<file path="src/rtl/mips_core_pkg.sv">
// Shared definitions for the miss arbiter slice.
//   miss_state_e   : arbiter FSM state encoding
//   NUM_THREADS    : hardware threads sharing the memory port
//   REQ_PER_THREAD : miss requesters per thread (I-side, D-side)
//   req_thread()   : requester index -> owning thread
`ifndef ADDR_WIDTH
`define ADDR_WIDTH 32
`endif

package mips_core_pkg;

    typedef enum logic [1:0] {
        ST_IDLE  = 2'd0,
        ST_ISSUE = 2'd1,
        ST_WAIT  = 2'd2
    } miss_state_e;

    localparam int NUM_THREADS    = 2;
    localparam int REQ_PER_THREAD = 2;
    localparam int THREAD_W       = $clog2(NUM_THREADS);

    // Requesters are laid out thread-major: 0/1 -> T0, 2/3 -> T1.
    function automatic logic [THREAD_W-1:0] req_thread(input int r);
        return THREAD_W'(r / REQ_PER_THREAD);
    endfunction

endpackage

</file>
<file path="src/rtl/thread_miss_arbiter_rr_picker.sv">
// Round-robin selector: picks the first asserted request after ptr.
//   req   : request vector
//   ptr   : last served index (scan starts at ptr+1)
//   grant : one-hot grant
//   idx   : binary index of grant
//   any   : at least one request asserted
module rr_picker #(
    parameter  int N  = 4,
    localparam int IW = $clog2(N)
) (
    input  logic [N-1:0]  req,
    input  logic [IW-1:0] ptr,
    output logic [N-1:0]  grant,
    output logic [IW-1:0] idx,
    output logic          any
);

    logic          found;
    logic [IW-1:0] pos;

    always_comb begin
        grant = '0;
        idx   = '0;
        found = 1'b0;
        pos   = '0;
        for (int k = 1; k <= N; k++) begin
            pos = IW'((int'(ptr) + k) % N);
            if (!found && req[pos]) begin
                found      = 1'b1;
                grant[pos] = 1'b1;
                idx        = pos;
            end
        end
    end

    assign any = |req;

endmodule

</file>
<file path="src/rtl/thread_miss_arbiter.sv">
// Shares one memory port between per-thread I/D miss requesters with
// round-robin fairness, one transaction outstanding and a response watchdog.
//   req_valid/req_addr/req_we : per-requester miss requests (held until req_ready)
//   req_ready                 : one-cycle acceptance pulse
//   resp_valid/resp_err       : response beats / timeout abort pulse to owner
//   mem_req_*                 : shared memory request (valid/ready handshake)
//   mem_resp_valid/_last      : response beats from memory
//   thread_mem_busy           : per-thread busy for thread switching
//   err_timeout               : sticky watchdog flag
//
// state    | meaning
// ST_IDLE  | no transaction; arbitrate among pending requesters
// ST_ISSUE | presenting latched request to memory until accepted
// ST_WAIT  | forwarding response beats; watchdog running
module thread_miss_arbiter
    import mips_core_pkg::*;
#(
    parameter int NUM_REQ = 4,
    parameter int ADDR_W  = `ADDR_WIDTH,
    parameter int TIMEOUT = 255
) (
    input  logic                      clk,
    input  logic                      rst_n,
    input  logic [NUM_REQ-1:0]        req_valid,
    input  logic [NUM_REQ*ADDR_W-1:0] req_addr,
    input  logic [NUM_REQ-1:0]        req_we,
    output logic [NUM_REQ-1:0]        req_ready,
    output logic [NUM_REQ-1:0]        resp_valid,
    output logic [NUM_REQ-1:0]        resp_err,
    output logic                      mem_req_valid,
    output logic [ADDR_W-1:0]         mem_req_addr,
    output logic                      mem_req_we,
    input  logic                      mem_req_ready,
    input  logic                      mem_resp_valid,
    input  logic                      mem_resp_last,
    output logic [1:0]                thread_mem_busy,
    output logic                      err_timeout
);

    localparam int IW = $clog2(NUM_REQ);
    localparam int CW = $clog2(TIMEOUT + 1);

    miss_state_e          state_q, state_d;
    logic [IW-1:0]        rr_ptr_q, rr_ptr_d;
    logic [IW-1:0]        idx_q, idx_d;
    logic [ADDR_W-1:0]    addr_q, addr_d;
    logic                 we_q, we_d;
    logic                 err_q, err_d;
    logic [CW-1:0]        cnt_q, cnt_d;
    logic [NUM_REQ-1:0]   req_ready_q, req_ready_d;
    logic [NUM_REQ-1:0]   resp_err_q, resp_err_d;

    logic [NUM_REQ-1:0]   pick_grant;
    logic [IW-1:0]        pick_idx;
    logic                 pick_any;
    logic [NUM_THREADS-1:0] busy_raw;

    rr_picker #(.N(NUM_REQ)) u_rr_picker (
        .req   (req_valid),
        .ptr   (rr_ptr_q),
        .grant (pick_grant),
        .idx   (pick_idx),
        .any   (pick_any)
    );

    always_comb begin
        state_d     = state_q;
        rr_ptr_d    = rr_ptr_q;
        idx_d       = idx_q;
        addr_d      = addr_q;
        we_d        = we_q;
        err_d       = err_q;
        cnt_d       = cnt_q;
        req_ready_d = '0;
        resp_err_d  = '0;
        case (state_q)
            ST_IDLE: begin
                if (pick_any) begin
                    req_ready_d = pick_grant;
                    idx_d       = pick_idx;
                    addr_d      = req_addr[int'(pick_idx)*ADDR_W +: ADDR_W];
                    we_d        = req_we[pick_idx];
                    state_d     = ST_ISSUE;
                end
            end
            ST_ISSUE: begin
                if (mem_req_ready) begin
                    cnt_d   = '0;
                    state_d = ST_WAIT;
                end
            end
            ST_WAIT: begin
                if (mem_resp_valid) begin
                    cnt_d = '0;
                    if (mem_resp_last) begin
                        rr_ptr_d = idx_q;
                        state_d  = ST_IDLE;
                    end
                end else if (cnt_q == CW'(TIMEOUT - 1)) begin
                    // This idle cycle brings the count to TIMEOUT: abort.
                    cnt_d             = '0;
                    err_d             = 1'b1;
                    resp_err_d[idx_q] = 1'b1;
                    rr_ptr_d          = idx_q;
                    state_d           = ST_IDLE;
                end else begin
                    cnt_d = cnt_q + 1'b1;
                end
            end
            default: state_d = ST_IDLE;
        endcase
    end

    always_ff @(posedge clk or negedge rst_n) begin
        if (!rst_n) begin
            state_q     <= ST_IDLE;
            rr_ptr_q    <= IW'(NUM_REQ - 1);
            idx_q       <= '0;
            addr_q      <= '0;
            we_q        <= 1'b0;
            err_q       <= 1'b0;
            cnt_q       <= '0;
            req_ready_q <= '0;
            resp_err_q  <= '0;
        end else begin
            state_q     <= state_d;
            rr_ptr_q    <= rr_ptr_d;
            idx_q       <= idx_d;
            addr_q      <= addr_d;
            we_q        <= we_d;
            err_q       <= err_d;
            cnt_q       <= cnt_d;
            req_ready_q <= req_ready_d;
            resp_err_q  <= resp_err_d;
        end
    end

    assign req_ready     = req_ready_q;
    assign resp_err      = resp_err_q;
    assign err_timeout   = err_q;
    assign mem_req_valid = (state_q == ST_ISSUE);
    assign mem_req_addr  = (state_q == ST_ISSUE) ? addr_q : '0;
    assign mem_req_we    = (state_q == ST_ISSUE) & we_q;

    always_comb begin
        resp_valid = '0;
        if (state_q == ST_WAIT) resp_valid[idx_q] = mem_resp_valid;
    end

    // The requester being served may still hold req_valid during its ready
    // pulse; it is covered by the serving term, not counted as pending.
    always_comb begin
        busy_raw = '0;
        for (int i = 0; i < NUM_REQ; i++) begin
            if (req_valid[i] && !(state_q != ST_IDLE && idx_q == IW'(i)))
                busy_raw[req_thread(i)] = 1'b1;
        end
        if (state_q != ST_IDLE) busy_raw[req_thread(int'(idx_q))] = 1'b1;
    end

    // Busy follows req_valid combinationally; hold it low while in reset.
    assign thread_mem_busy = busy_raw & {NUM_THREADS{rst_n}};

endmodule

</file>
<file path="config.mk">
export PLATFORM = ihp-sg13g2
export DESIGN_NAME = thread_miss_arbiter
export DESIGN_NICKNAME = d
export VERILOG_FILES = /design/src/rtl/mips_core_pkg.sv /design/src/rtl/thread_miss_arbiter_rr_picker.sv /design/src/rtl/thread_miss_arbiter.sv
export SDC_FILE = /design/constraint.sdc
export NUM_CORES = 1
export LEC_CHECK = 0
export BUFFER_PORTS_ARGS = -buffer_cell sg13g2_buf_1
export CORE_MARGIN = 24
export CORE_UTILIZATION = 50
export CTS_BUF_LIST = sg13g2_buf_8
export DETAILED_ROUTE_END_ITERATION = 10
export PLACE_DENSITY = 0.78
export SLEW_MARGIN = 0
export SYNTH_ARGS = -nofsm -noshare
export SYNTH_HDL_FRONTEND = slang
export SYNTH_SLANG_ARGS = --single-unit
</file>
<file path="constraint.sdc">
create_clock -name clk -period 1.6 [get_ports clk]
set_clock_uncertainty 0.15 [all_clocks]
set_input_delay 0.24 -clock clk [delete_from_list [all_inputs] [get_ports clk]]
set_output_delay 0.24 -clock clk [all_outputs]
set_load 0.005 [all_outputs]
</file>
# After elaboration in Yosys (flattened, before gate mapping)
# Index checks and enable logic that the tools add are counted.
# W data, S select, Z words.
[totals]
output_inout_bits = 49
mem_bits_rw = 0
rom_bits = 0
latchBits = 0
register_bits = 56
inputBits = 141
wordCells = 140
mem_count = 0
[classes]
n_bitwise = 8
n_mul = 0
n_shift = 1
n_mux = 58
reduce_logical = 35
magnitude_cmp = 13
div_mod_pow = 0
n_eq_ne = 11
n_addsub = 5
[ops]
columns = ["cell", "n"]
rows = [
  ["$shiftx A128 B8 Y32", 1],
  ["$mux W4", 10],
  ["$mux W32", 1],
  ["$mux W2", 13],
  ["$mux W8", 3],
  ["$lt A2 B3 Y1 const B", 6],
  ["$mux W1", 18],
  ["$logic_and A1 B1 Y1", 17],
  ["$pmux W8 S2", 1],
  ["$or A4 B4 Y4", 3],
  ["$bmux W1 S2", 5],
  ["$demux W1 S2", 5],
  ["$ge A2 B1 Y1 const B", 5],
  ["$add A8 B1 Y8 const B", 1],
  ["$eq A8 B8 Y1 const B", 1],
  ["$logic_not A1 Y1", 7],
  ["$eq A2 B2 Y1 const B", 3],
  ["$ne A3 B3 Y1 const B", 2],
  ["$pmux W2 S3", 1],
  ["$reduce_and A3 Y1", 2],
  ["$reduce_bool A2 Y1", 3],
  ["$add A2 B1 Y2 const B", 2],
  ["$add A2 B2 Y2 const B", 2],
  ["$and A4 B4 Y4", 1],
  ["14 further kinds", 18],
]

# Logic depth before layout (Yosys ltp)
# Gate-level depths: netlist (run 1).
[depth]
depth_word = 15
ltp_mapped = 11
ltp_nobuf = 5

# Cells and area by module
# Synthesis (run 1) repeated with hierarchy kept, for this count alone.
[unflattened]
cells_unflattened = 295
hier_area_um2 = 6226.9
[modules_own_cells]
columns = ["mod", "cells_per_inst", "area_each_um2", "instances", "seq_area_each_um2"]
rows = [
  ["thread_miss_arbiter", 257, 5887.7, 1, 2743.4],
  ["rr_picker", 38, 339.3, 1, 0.0],
]

# Least setup slack after synthesis (run 1)
# Ideal clock, no wire load.
[synth_path]
kind = "in2reg"
start = "input port req_valid[3]"
end = "register addr_q[12]"
path_slack_ps = 91
path_buffers = 6
setup_ps = 123
arrival_ps = 1236
stages = 11
required_time_ps = 1327
path_cell_list = "buf_4 nor2b_1 buf_4 a21o_1 buf_4 a221oi_1 buf_2 buf_8 buf_8 nand4_1 nand4_1"
[synth_via]
elab_chain_cells = 13
word_cells_on_any_way = 24
cone_classes = "shift: 1; mux: 15; reduce/logical: 8"
[synth_lines]
columns = ["item", "line", "text"]
rows = [
  ["start: declaration", "thread_miss_arbiter.sv:24", "input logic [NUM_REQ-1:0] req_valid,"],
  ["$bmux W1 S2", "thread_miss_arbiter_rr_picker.sv:28", "if (!found && req[pos]) begin"],
  ["$mux W1 (implied by the code)", "thread_miss_arbiter_rr_picker.sv:28", ""],
  ["$mux W1", "thread_miss_arbiter_rr_picker.sv:28", ""],
  ["$logic_not A1 Y1", "thread_miss_arbiter_rr_picker.sv:28", ""],
  ["$logic_and A1 B1 Y1", "thread_miss_arbiter_rr_picker.sv:28", ""],
  ["$mux W1", "thread_miss_arbiter_rr_picker.sv:28", ""],
  ["$logic_not A1 Y1", "thread_miss_arbiter_rr_picker.sv:28", ""],
  ["$logic_and A1 B1 Y1", "thread_miss_arbiter_rr_picker.sv:28", ""],
  ["$mux W1", "thread_miss_arbiter_rr_picker.sv:28", ""],
  ["$logic_not A1 Y1", "thread_miss_arbiter_rr_picker.sv:28", ""],
  ["$logic_and A1 B1 Y1", "thread_miss_arbiter_rr_picker.sv:28", ""],
  ["$mux W2", "thread_miss_arbiter_rr_picker.sv:28", ""],
  ["$shiftx A128 B8 Y32", "thread_miss_arbiter.sv:81", "addr_d = req_addr[int'(pick_idx)*ADDR_W +: ADDR_W];"],
  ["end signal: assignment", "thread_miss_arbiter.sv:129", "addr_q <= addr_d;"],
  ["end: declaration", "thread_miss_arbiter.sv:46", "logic [ADDR_W-1:0] addr_q, addr_d;"],
]
# Several ways; a longest one is shown, not always the timed one. The select of a mux whose other input is x is not followed.
# A chain may end at the register's enable or synchronous reset.

# Worst setup path in the final report (run 1)
[layout_path]
start = "register rr_ptr_q[1]"
end = "register addr_q[26]"
[layout_via]
elab_chain_cells = 14
word_cells_on_any_way = 26
cone_classes = "add/sub: 4; shift: 1; mux: 15; reduce/logical: 6"
[layout_lines]
columns = ["item", "line", "text"]
rows = [
  ["start: declaration", "thread_miss_arbiter.sv:44", "logic [IW-1:0] rr_ptr_q, rr_ptr_d;"],
  ["start signal: assignment", "thread_miss_arbiter.sv:117", "rr_ptr_q <= IW'(NUM_REQ - 1);"],
  ["start signal: assignment", "thread_miss_arbiter.sv:127", "rr_ptr_q <= rr_ptr_d;"],
  ["$add A2 B1 Y2", "thread_miss_arbiter_rr_picker.sv:27", "pos = IW'((int'(ptr) + k) % N);"],
  ["$bmux W1 S2", "thread_miss_arbiter_rr_picker.sv:28", ""],
  ["$mux W1 (implied by the code)", "thread_miss_arbiter_rr_picker.sv:28", ""],
  ["$mux W1", "thread_miss_arbiter_rr_picker.sv:28", ""],
  ["$logic_not A1 Y1", "thread_miss_arbiter_rr_picker.sv:28", ""],
  ["$logic_and A1 B1 Y1", "thread_miss_arbiter_rr_picker.sv:28", ""],
  ["$mux W1", "thread_miss_arbiter_rr_picker.sv:28", ""],
  ["$logic_not A1 Y1", "thread_miss_arbiter_rr_picker.sv:28", ""],
  ["$logic_and A1 B1 Y1", "thread_miss_arbiter_rr_picker.sv:28", ""],
  ["$mux W1", "thread_miss_arbiter_rr_picker.sv:28", ""],
  ["$logic_not A1 Y1", "thread_miss_arbiter_rr_picker.sv:28", ""],
  ["$logic_and A1 B1 Y1", "thread_miss_arbiter_rr_picker.sv:28", ""],
  ["$mux W2 (*)", "thread_miss_arbiter_rr_picker.sv:28", ""],
  ["$shiftx A128 B8 Y32 (*)", "thread_miss_arbiter.sv:81", ""],
]
# Every way passes the cells marked *; elsewhere a longest branch is shown, timed or not. The select of a mux whose other input is x is not followed.

==> results of run 1 <==
[power breakdown]
group          internal, mW  switching (mW)
logic                  1.62            2.08
clock network         0.414           0.333
registers              2.65           0.243
total                  4.68            2.66
[placed cells by master (no fill, tap or decap), drive strengths merged]
| cell type | count |
|---|---|
| a22oi | 1 |
| nand3 | 6 |
| a221oi | 67 |
| and3 | 34 |
| or2 | 8 |
| inv | 42 |
| nand3b | 2 |
| a21oi | 8 |
| nor2 | 19 |
| buf | 347 |
| nor4 | 1 |
| or4 | 1 |
| and2 | 42 |
| dfrbpq | 56 |
| nor2b | 38 |
| o21ai | 47 |
| xnor2 | 2 |
| mux2 | 3 |
| or3 | 25 |
| nor3 | 3 |
| nand2 | 71 |
| a21o | 37 |
| nand2b | 3 |
| and4 | 2 |
| nand4 | 75 |
| xor2 | 5 |
[critical path, delay by kind of cell (launching register included)]
| family | cells | cell delay, ps |
|---|---|---|
| AO/OA/AOI/OAI | 2 | 360 |
| AND/OR/NAND/NOR | 2 | 250 |
| flip-flops | 1 | 220 |
| buffers and inverters | 3 | 420 |
[metal layers]
layer	track usage (%)	vias to the layer above
Metal1	-	3045
Metal2	28.94	2822
Metal3	16.37	321
Metal4	0.4278	7
Metal5	0	-
[final timing paths]
kind                                          from                       to  slack [ps]  cells past startpoint
max                        rr_ptr_q[1]$_DFFE_PN1P_   addr_q[26]$_DFFE_PN0P_          80                      7
min                                  mem_req_ready   state_q[0]$_DFFE_PN0P_         110                      2
max reg2reg                rr_ptr_q[1]$_DFFE_PN1P_   addr_q[26]$_DFFE_PN0P_          80                      7
min reg2reg                err_timeout$_DFFE_PN0P_  err_timeout$_DFFE_PN0P_         140                      1
max in group asynchronous                    rst_n     cnt_q[7]$_DFFE_PN0P_         610                      3
min in group asynchronous                    rst_n   addr_q[30]$_DFFE_PN0P_         400                      2
[logic make-up (layout without fill, tap and decap cells)]
family	count (synthesis)	in the layout	synth area share, %
multiplexers	3	3	0.5995
XOR/XNOR	7	7	1.119
AO/OA/AOI/OAI	160	160	21.50
AND/OR/NAND/NOR	330	330	35.35
flip-flops	56	56	30.22
buffers and inverters	129	389	11.21
[area by class of cell]
cell class / instances / area [um2]
inverters: 42 / 228.6
clock buffers: 9 / 212.3
fillers: 931 / 6004
repair buffers: 338 / 2756
flip-flops and latches: 56 / 2747
multi-input cells: 500 / 5325
[Yosys cell counts (2+ instances only)]
cell	n	area share (%)
a21o_1	37	5.2
a21oi_1	8	0.80
a221oi_1	67	11
and2_1	42	4.2
and3_1	34	4.8
and4_1	2	0.32
buf_1	53	4.2
buf_2	23	2.3
buf_4	7	1.1
buf_8	4	1.0
dfrbpq_1	56	30
inv_1	42	2.5
mux2_1	3	0.60
nand2_1	71	5.7
nand2b_1	3	0.30
nand3_1	6	0.60
nand3b_1	2	0.28
nand4_1	75	9.0
nor2_1	18	1.4
nor2b_1	38	3.8
nor3_1	3	0.30
o21ai_1	47	4.7
or2_1	8	0.80
or3_1	25	3.5
xnor2_1	2	0.32
xor2_1	5	0.80
[timing repair]
action	in CTS	in global routing
resized for setup	0	4
setup buffers	0	1
setup endpoints to repair	0	39
hold buffers	0	0
[through the flow]
step           setup WS [ps]  cells  TNS (ps)
2_1_floorplan          90.84    685         0
3_3_place_gp           7.921    935         0
3_5_place_dp          -74.62    935    -543.7
4_1_cts                29.59    944         0
5_1_grt                13.89    945         0
6_report               80.32    945         0
[sequential cells by signal, summed over array words and instances (netlist names)]
register,cells
addr_q,32
cnt_q,8
err_timeout,1
idx_q,2
req_ready,4
resp_err,4
rr_ptr_q,2
state_q,2
we_q,1
==> results.md, run 1 <==
- Vias in the first global route: between 5000 and 6000
- Post-DP Area: approximately 0.011 mm2
- WL Metal3: 11990 um
- Vias per Instance: between 6 and 7
- Status: completed
- Cell area after layout: 0.01127 mm2
- Fraction of the cycle the final worst path needs: 94.98%
- # IOs: 190
- CTS root buf: buf_8
- Latest clock arrival within the worst-skew pair: 180 ps
- H-Tree Depth: 3
- Delay of the slowest cell on the worst path: between 200 and 250 ps
- Post-Syn Nets: 826
- Global Route Usage Sum: 11.07%
- Final WL: 28090 um
- CTS Sinks: 56
- Slew Viols, Final: 0
- Crit-path max FO: 8
- Die Width: ~180 um
- Synth warnings: 1
- Power per cell area: 651.3 mW/mm2
- TritonCTS Buffers: 9
- Leakage power total: between 400 and 500 nW
- Arrival @ worst endpoint: 1400 ps
- Initial DRC Count: 623
- Critical path cell sequence: buf_1, and2_1, buf_2, buf_1, a221oi_1, a21o_1, nand4_1
- Slowest stage cell on the critical path: dfrbpq_2
- Post-synthesis cell area: 0.009079 mm2
- Metal4 WL: 1795 um
- Min-Delay Path Class: input pin to flop
- Worst-margin pin slew: ~330 ps
- Clock-pin slew on the worst setup and hold paths: approximately 30 ps
- Cells after synthesis: 685
- Nets@finish: 1088
- Crit Path Class: flop to flop
- Top Layer Used: Metal5
- WHS: 105.9 ps
- Tmin final: ~1500 ps
- Most frequent CP cell: buf_1
- Overall Power: ~7.3 mW
- Max-slew headroom: 86.78%
- Peak supply drop: 28410 uV
- Post-synthesis cell type count: 30
- Startpoint types: flop
- Seq cells post-synth: 56
- Maximum clock frequency: 658.0 MHz
- Final Util: 65.24%
- # DRC: 0
- Critical Path Sink Type: flop
- Initial Util: 52.56%
- Max-fanout violation count: 0
- Global-route wire length before repair: ~42000 um
- Seq/Total Area, Yosys: 30.22%
- Ys flop type: dfrbpq_1
- Wire length per cell: 29.73 um
- Clk buf depth: 2
- Max_cap viols: 0
- CTS tree: done
- DIE AREA: approximately 0.033 mm2
- DR vias: just over 6000
- Rows: 34
- Number of antenna violations at the first check in global routing: 0
- RSZ-0062 raised after global routing: false
- DRT Metal2 WL: 14240 um
- Critical path required time: 1480 ps
- Detailed placement HPWL: 24170 um
- 1st-pass router iterations: 4
- Final-report setup violation count: 0
- Mean Syn Cell Area: between 10 and 15 um2
- Grt total ovfl: 0
- Antenna-violating nets left: 0
- Final hold vios: 0
- Tap Count: 0
- Port bufs: 189
- Core ar.: 0.01727 mm2
- RePlAce Congestion: ~0.60
- Synth-to-Final Area Change: 24.12%
- Largest net degree at the start of global routing: 9
- Layout cell share with drive strength beyond 1: 6.349%
- # diodes: 0
- Chip height: 182.8 um
Power figures use the tool's default switching activity.
==> run 2, diff against run 1 <==
--- a/config.mk
+++ b/config.mk
@@ -8,9 +8,9 @@
 export BUFFER_PORTS_ARGS = -buffer_cell sg13g2_buf_1
 export CORE_MARGIN = 24
 export CORE_UTILIZATION = 50
-export CTS_BUF_LIST = sg13g2_buf_8
+export CTS_CLUSTER_SIZE = 5
 export DETAILED_ROUTE_END_ITERATION = 10
-export PLACE_DENSITY = 0.78
+export PLACE_DENSITY_LB_ADDON = 0.3
 export SLEW_MARGIN = 0
 export SYNTH_ARGS = -nofsm -noshare
 export SYNTH_HDL_FRONTEND = slang
==> run 2 against run 1 <==
Fmax increased by 0.90%. Worst setup slack improved by 14 ps. Critical endpoint is now addr_q[13]$_DFFE_PN0P_. Critical path type unchanged. Largest cell class unchanged. Total power down 0.78%. Highest routed layer unchanged.
==> results.md, run 2 (same netlist as run 1, synthesis figures left out) <==
- Sw Share: 36.39%
- Hold_sp: mem_req_ready
- Hold_buf cts: 0
- Max reg flops: 32
- Clk pwr share: 6.9%
- Maximum clock frequency: 664.0 MHz
- Nets@finish: approximately 1100
- Rows: 34
- Fraction of the cycle the final worst path needs: 94.13%
- # DRC: 0
- Leakage power total: about 420 nW
- Gate power share: 53.7%
- Final WL: around 28000 um
- Latest clock arrival within the worst-skew pair: 240 ps
- Fin cells: 958
- Power per cell area: around 640 mW/mm2
- Initial Util: a little over half
- Most frequent cells in the layout: 287 x buf_1, 75 x nand4_1, 70 x nand2_1
- Antenna-violating nets left: 0
- WL Metal3: 12480 um
- Status: completed
- Tmin final: 1506 ps
- CTS tree: done
- Min-Delay Path Class: input pin to flop
- Largest Register: addr_q
- Grt total ovfl: 0
- Reg power frac: approximately two fifths
- Final hold vios: 0
- Arrival @ worst endpoint: 1460 ps
- Pint: 4.632 mW
- Layout cell share with drive strength beyond 1: about 8.2%
- Synth-to-Final Area Change: 26.26%
- Detailed placement HPWL: 23670 um
- Commonest non-fill, non-tap cell in the layout: buf_1
- Max-slew headroom: 86.06%
- Core ar.: 0.01727 mm2
- Number of antenna violations at the first check in global routing: 0
- DR vias: 6151
- Clk buf depth: 2
- Tap Count: 0
- Wire length per cell: approximately 29 um
- Slew Viols, Final: 0
- Die Width: roughly 180 um
- Setup crit start: rr_ptr_q[1]$_DFFE_PN1P_
- DIE AREA: ~0.033 mm2
- Dpl cells: 944
- Post-route setup slack: about 94 ps
- Worst-margin pin slew: 349.5 ps
- Vias per Instance: 6.421
- TritonCTS Buffers: 9
- DRT Metal2 WL: 13610 um
- Global Route Usage Sum: 10.94%
- Largest net degree at the start of global routing: 9
- Critical path required time: around 1600 ps
- Critical Path Sink Type: flop
- Peak supply drop: 17560 uV
- # diodes: 0
- Port bufs: 189
- Place WS: -146.1 ps
- Initial DRC Count: 520
- Final-report setup violation count: 0
- 1st-pass router iterations: 5
- H-Tree Depth: 3
- # IOs: 190
- Metal4 WL: 1610 um
- Worst r2r src: rr_ptr_q[1]$_DFFE_PN1P_
- Largest registers: addr_q: 32 flops, cnt_q: 8 flops
- Crit-path max FO: 8
- P_sw: between 2 and 3 mW
- CTS Sinks: 56
- Crit Path Class: flop to flop
- Global-route wire length before repair: 41580 um
- RePlAce Congestion: about 0.6
- RSZ-0062 raised after global routing: true
- Chip height: approximately 180 um
- Top Layer Used: Metal5
- Clock-pin slew on the worst setup and hold paths: 50 ps
- Vias in the first global route: 6076
- CTS root buf: buf_4
- Startpoint types: flop
- Max-fanout violation count: 0
- Final Util: 66.37%
- Overall Power: 7.283 mW
- Max_cap viols: 0
[run 2: cell types whose count changed in the layout (fill, tap and decap cells not counted)]
cell     delta
a21oi_1     -1
a21oi_2     +1
buf_1       -5
buf_2       +3
buf_4      +17
buf_8       -2
mux2_1      -1
mux2_2      +1
nor2b_1     +1
nor2b_2     -1
[run 2: what timing repair did]
action                     CTS  global route
resized for setup            2            18
pin swaps                    0            16
setup buffers                0             5
cloned                       0             0
hold endpoints to repair     0             0
setup endpoints to repair    7            46
[run 2: critical path, stage by stage (launching register included)]
cell      delay (ps)
dfrbpq_2         230
mux2_2           220
a221oi_1         180
buf_4            170
buf_2             90
buf_8             80
buf_8             70
or3_1             80
nand4_1          100
[run 2: power by group through the flow]
stage / registers (mW) / logic [mW] / clock network [mW]
finish: 2.88 / 3.91 / 0.499
global route: 2.91 / 4.29 / 0.558
CTS: 2.87 / 3.75 / 0.511
detailed placement: 2.89 / 3.74 / 0
global placement: 2.88 / 3.59 / 0
floorplan: 2.77 / 2.34 / 0
[run 2: path summary, 6_finish.rpt]
path,slack (ps),to,cells past startpoint
worst max register to register,90,addr_q[13]$_DFFE_PN0P_,8
min in group asynchronous,280,req_ready[1]$_DFF_PN0_,1
worst max-delay path,90,addr_q[13]$_DFFE_PN0P_,8
max in group asynchronous,630,addr_q[25]$_DFFE_PN0P_,3
worst min-delay path,60,state_q[0]$_DFFE_PN0P_,2
worst min register to register,150,err_timeout$_DFFE_PN0P_,1
[run 2: routing by layer]
metal,up-vias,global-route usage [%]
Metal2,2804,27.19
Metal1,3079,-
Metal4,2,0.8020
Metal5,-,0
Metal3,266,17.00
[run 2: cell type report]
cell class / instances / area (um2)
fillers: 913 / 5810
flip-flops and latches: 56 / 2747
clock buffers: 9 / 130.6
inverters: 42 / 228.6
multi-input cells: 500 / 5329
repair buffers: 351 / 3028
[run 2: through the flow]
stage / hold WS (ps) / setup TNS (ps) / instance area [um2]
2_1_floorplan: 120.9 / 0 / 9079
3_3_place_gp: 121.5 / -379.2 / 11190
3_5_place_dp: 129.4 / -1893 / 11190
4_1_cts: 30.34 / 0 / 11330
5_1_grt: 24.72 / -185.1 / 11460
6_report: 55.96 / 0 / 11460
==> run 3, diff against run 2 <==
--- a/config.mk
+++ b/config.mk
@@ -8,6 +8,7 @@
 export BUFFER_PORTS_ARGS = -buffer_cell sg13g2_buf_1
 export CORE_MARGIN = 24
 export CORE_UTILIZATION = 50
+export CTS_BUF_LIST = sg13g2_buf_16
 export CTS_CLUSTER_SIZE = 5
 export DETAILED_ROUTE_END_ITERATION = 10
 export PLACE_DENSITY_LB_ADDON = 0.3
==> run 3 against run 2 <==
Register-to-register slack lost 60 ps. Die area is the same. Fmax shrank 3.5%. Cell count grew 0.31%. Worst hold slack gained 71 ps. First-iteration DRC count grew 11%. Core utilization grew 2.0 points. Via count grew 1.3%.
==> results.md, run 3 (same netlist as run 1, synthesis figures left out) <==
- DR vias: 6232
- Most frequent cells in the layout: 285 x buf_1, 75 x nand4_1, 70 x nand2_1
- Critical Path Sink Type: flop
- CTS root buf: buf_16
- WHS: 127.3 ps
- Antenna-violating nets left: 0
- Peak supply drop: 9504 uV
- Startpoint types: flop
- Crit-path max FO: 8
- TritonCTS Buffers: 9
- Wire length per cell: 29.51 um
- Core ar.: roughly 0.017 mm2
- Tap Count: 0
- Most frequent CP cell: buf_8
- CP top delay family: buffers and inverters
- Arrival @ worst endpoint: 1440 ps
- RePlAce Congestion: 0.5997
- Chip height: approximately 180 um
- Synth-to-Final Area Change: 30.08%
- Global-route wire length before repair: ~42000 um
- Critical path required time: roughly 1500 ps
- # IOs: 190
- Fraction of the cycle the final worst path needs: a little over nine tenths
- Clk buf depth: 2
- DIE AREA: roughly 0.033 mm2
- 1st-pass router iterations: 5
- Vias in the first global route: roughly 6000
- Multi-input logic area: 0.005329 mm2
- Grt total ovfl: 0
- # diodes: 0
- Commonest non-fill, non-tap cell in the layout: buf_1
- Max-fanout violation count: 0
- WL Metal3: 12720 um
- Hold depth: 2
- Worst-margin pin slew: 346.6 ps
- RSZ-0062 raised after global routing: true
- Power per cell area: 685.0 mW/mm2
- Status: completed
- Fill cells: 874
- Hold_buf cts: 0
- DRT Metal2 WL: 14120 um
- # DRC: 0
- Latest clock arrival within the worst-skew pair: 160 ps
- Leakage power total: 415.2 nW
- Slowest stage cell on the critical path: dfrbpq_2
- Final WL: 28360 um
- Rows: 34
- Vias per Instance: 6.485
- Sequential standard cell area: 0.002745 mm2
- Nets@finish: roughly 1100
- WP depth: 9
- Maximum clock frequency: 640.6 MHz
- Max_cap viols: 0
- Layout cell share with drive strength beyond 1: ~8.6%
- Slew Viols, Final: 0
- Port bufs: approximately 190
- Min-Delay Path Class: input pin to flop
- Crit Path Class: flop to flop
- Global Route Usage Sum: 11.16%
- Clock-pin slew on the worst setup and hold paths: approximately 20 ps
- Largest registers: addr_q: 32 flops, cnt_q: 8 flops
- WP buf/inv: 4
- R2R setup slack: 40 ps
- Max reg flops: 32
- Delay of the slowest cell on the worst path: 230 ps
- Detailed placement HPWL: 23670 um
- Register-to-Register Path Depth: 9
- Final hold vios: 0
- Critical path cell sequence: mux2_2, buf_4, buf_8, buf_8, buf_2, and3_1, a221oi_1, a21o_1, nand4_1
- Initial Util: between 50% and 60%
- Initial DRC Count: roughly 580
- Die Width: 182.8 um
- Metal4 WL: approximately 1500 um
- Max-slew headroom: 86.18%
- H-Tree Depth: 3
- Largest Register: addr_q
- Tmin final: 1561 ps
- Final Util: 68.37%
- Final-report setup violation count: 0
- Largest net degree at the start of global routing: 9
- Number of antenna violations at the first check in global routing: 0
- CTS Sinks: 56
- CTS tree: done
## run 3: changes by cell type in the layout (fill, tap and decap cells not counted), moves of 2 or more
cell,delta
buf_4,-7
buf_1,-2
buf_8,+2
buf_16,+9
## run 3: layer usage
| metal | vias up | share of wire, % | GRT usage [%] |
|---|---|---|---|
| Metal1 | 3088 | - | - |
| Metal2 | 2865 | 50 | 28.10 |
| Metal3 | 277 | 45 | 17.02 |
| Metal4 | 2 | 5.4 | 0.8288 |
| Metal5 | - | 0.0035 | 0 |
## run 3: where the power goes
group | total (mW) | internal (mW) | switching (mW)
Clock | 1.21 | 0.817 | 0.392
Combinational | 3.99 | 1.82 | 2.17
Sequential | 2.89 | 2.65 | 0.243
Total | 8.09 | 5.29 | 2.80
## run 3: metrics by stage
stage / worst slack (ps) / TNS [ps] / instance area (um2) / power, mW / instances
floorplan: 90.84 / 0 / 9079 / 5.107 / 685
global placement: -45.79 / -379.2 / 11190 / 6.474 / 944
detailed placement: -146.1 / -1893 / 11190 / 6.632 / 944
CTS: 12.14 / 0 / 11640 / 7.907 / 956
global route: -21.95 / -65.92 / 11810 / 8.552 / 961
finish: 38.92 / 0 / 11810 / 8.090 / 961
## run 3: path summary, 6_finish.rpt
path,startpoint,to
max in group asynchronous,rst_n,addr_q[27]$_DFFE_PN0P_
hold / removal,mem_req_ready,state_q[0]$_DFFE_PN0P_
hold reg to reg,err_timeout$_DFFE_PN0P_,err_timeout$_DFFE_PN0P_
setup reg to reg,rr_ptr_q[1]$_DFFE_PN1P_,addr_q[13]$_DFFE_PN0P_
min in group asynchronous,rst_n,req_ready[1]$_DFF_PN0_
setup / recovery,rr_ptr_q[1]$_DFFE_PN1P_,addr_q[13]$_DFFE_PN0P_
## run 3: repair_timing
item,in CTS,in global routing
pin swaps,1,21
resized for setup,2,22
setup buffers,3,5
endpoints found under the setup margin,8,25
cloned,0,0
hold endpoints to repair,0,0
## run 3: layout make-up
type,count,area share (%)
sequential,56,23.24
multi-input combinational,500,45.12
inverter,42,1.936
timing repair buffer,354,26.24
clock buffer,9,3.457
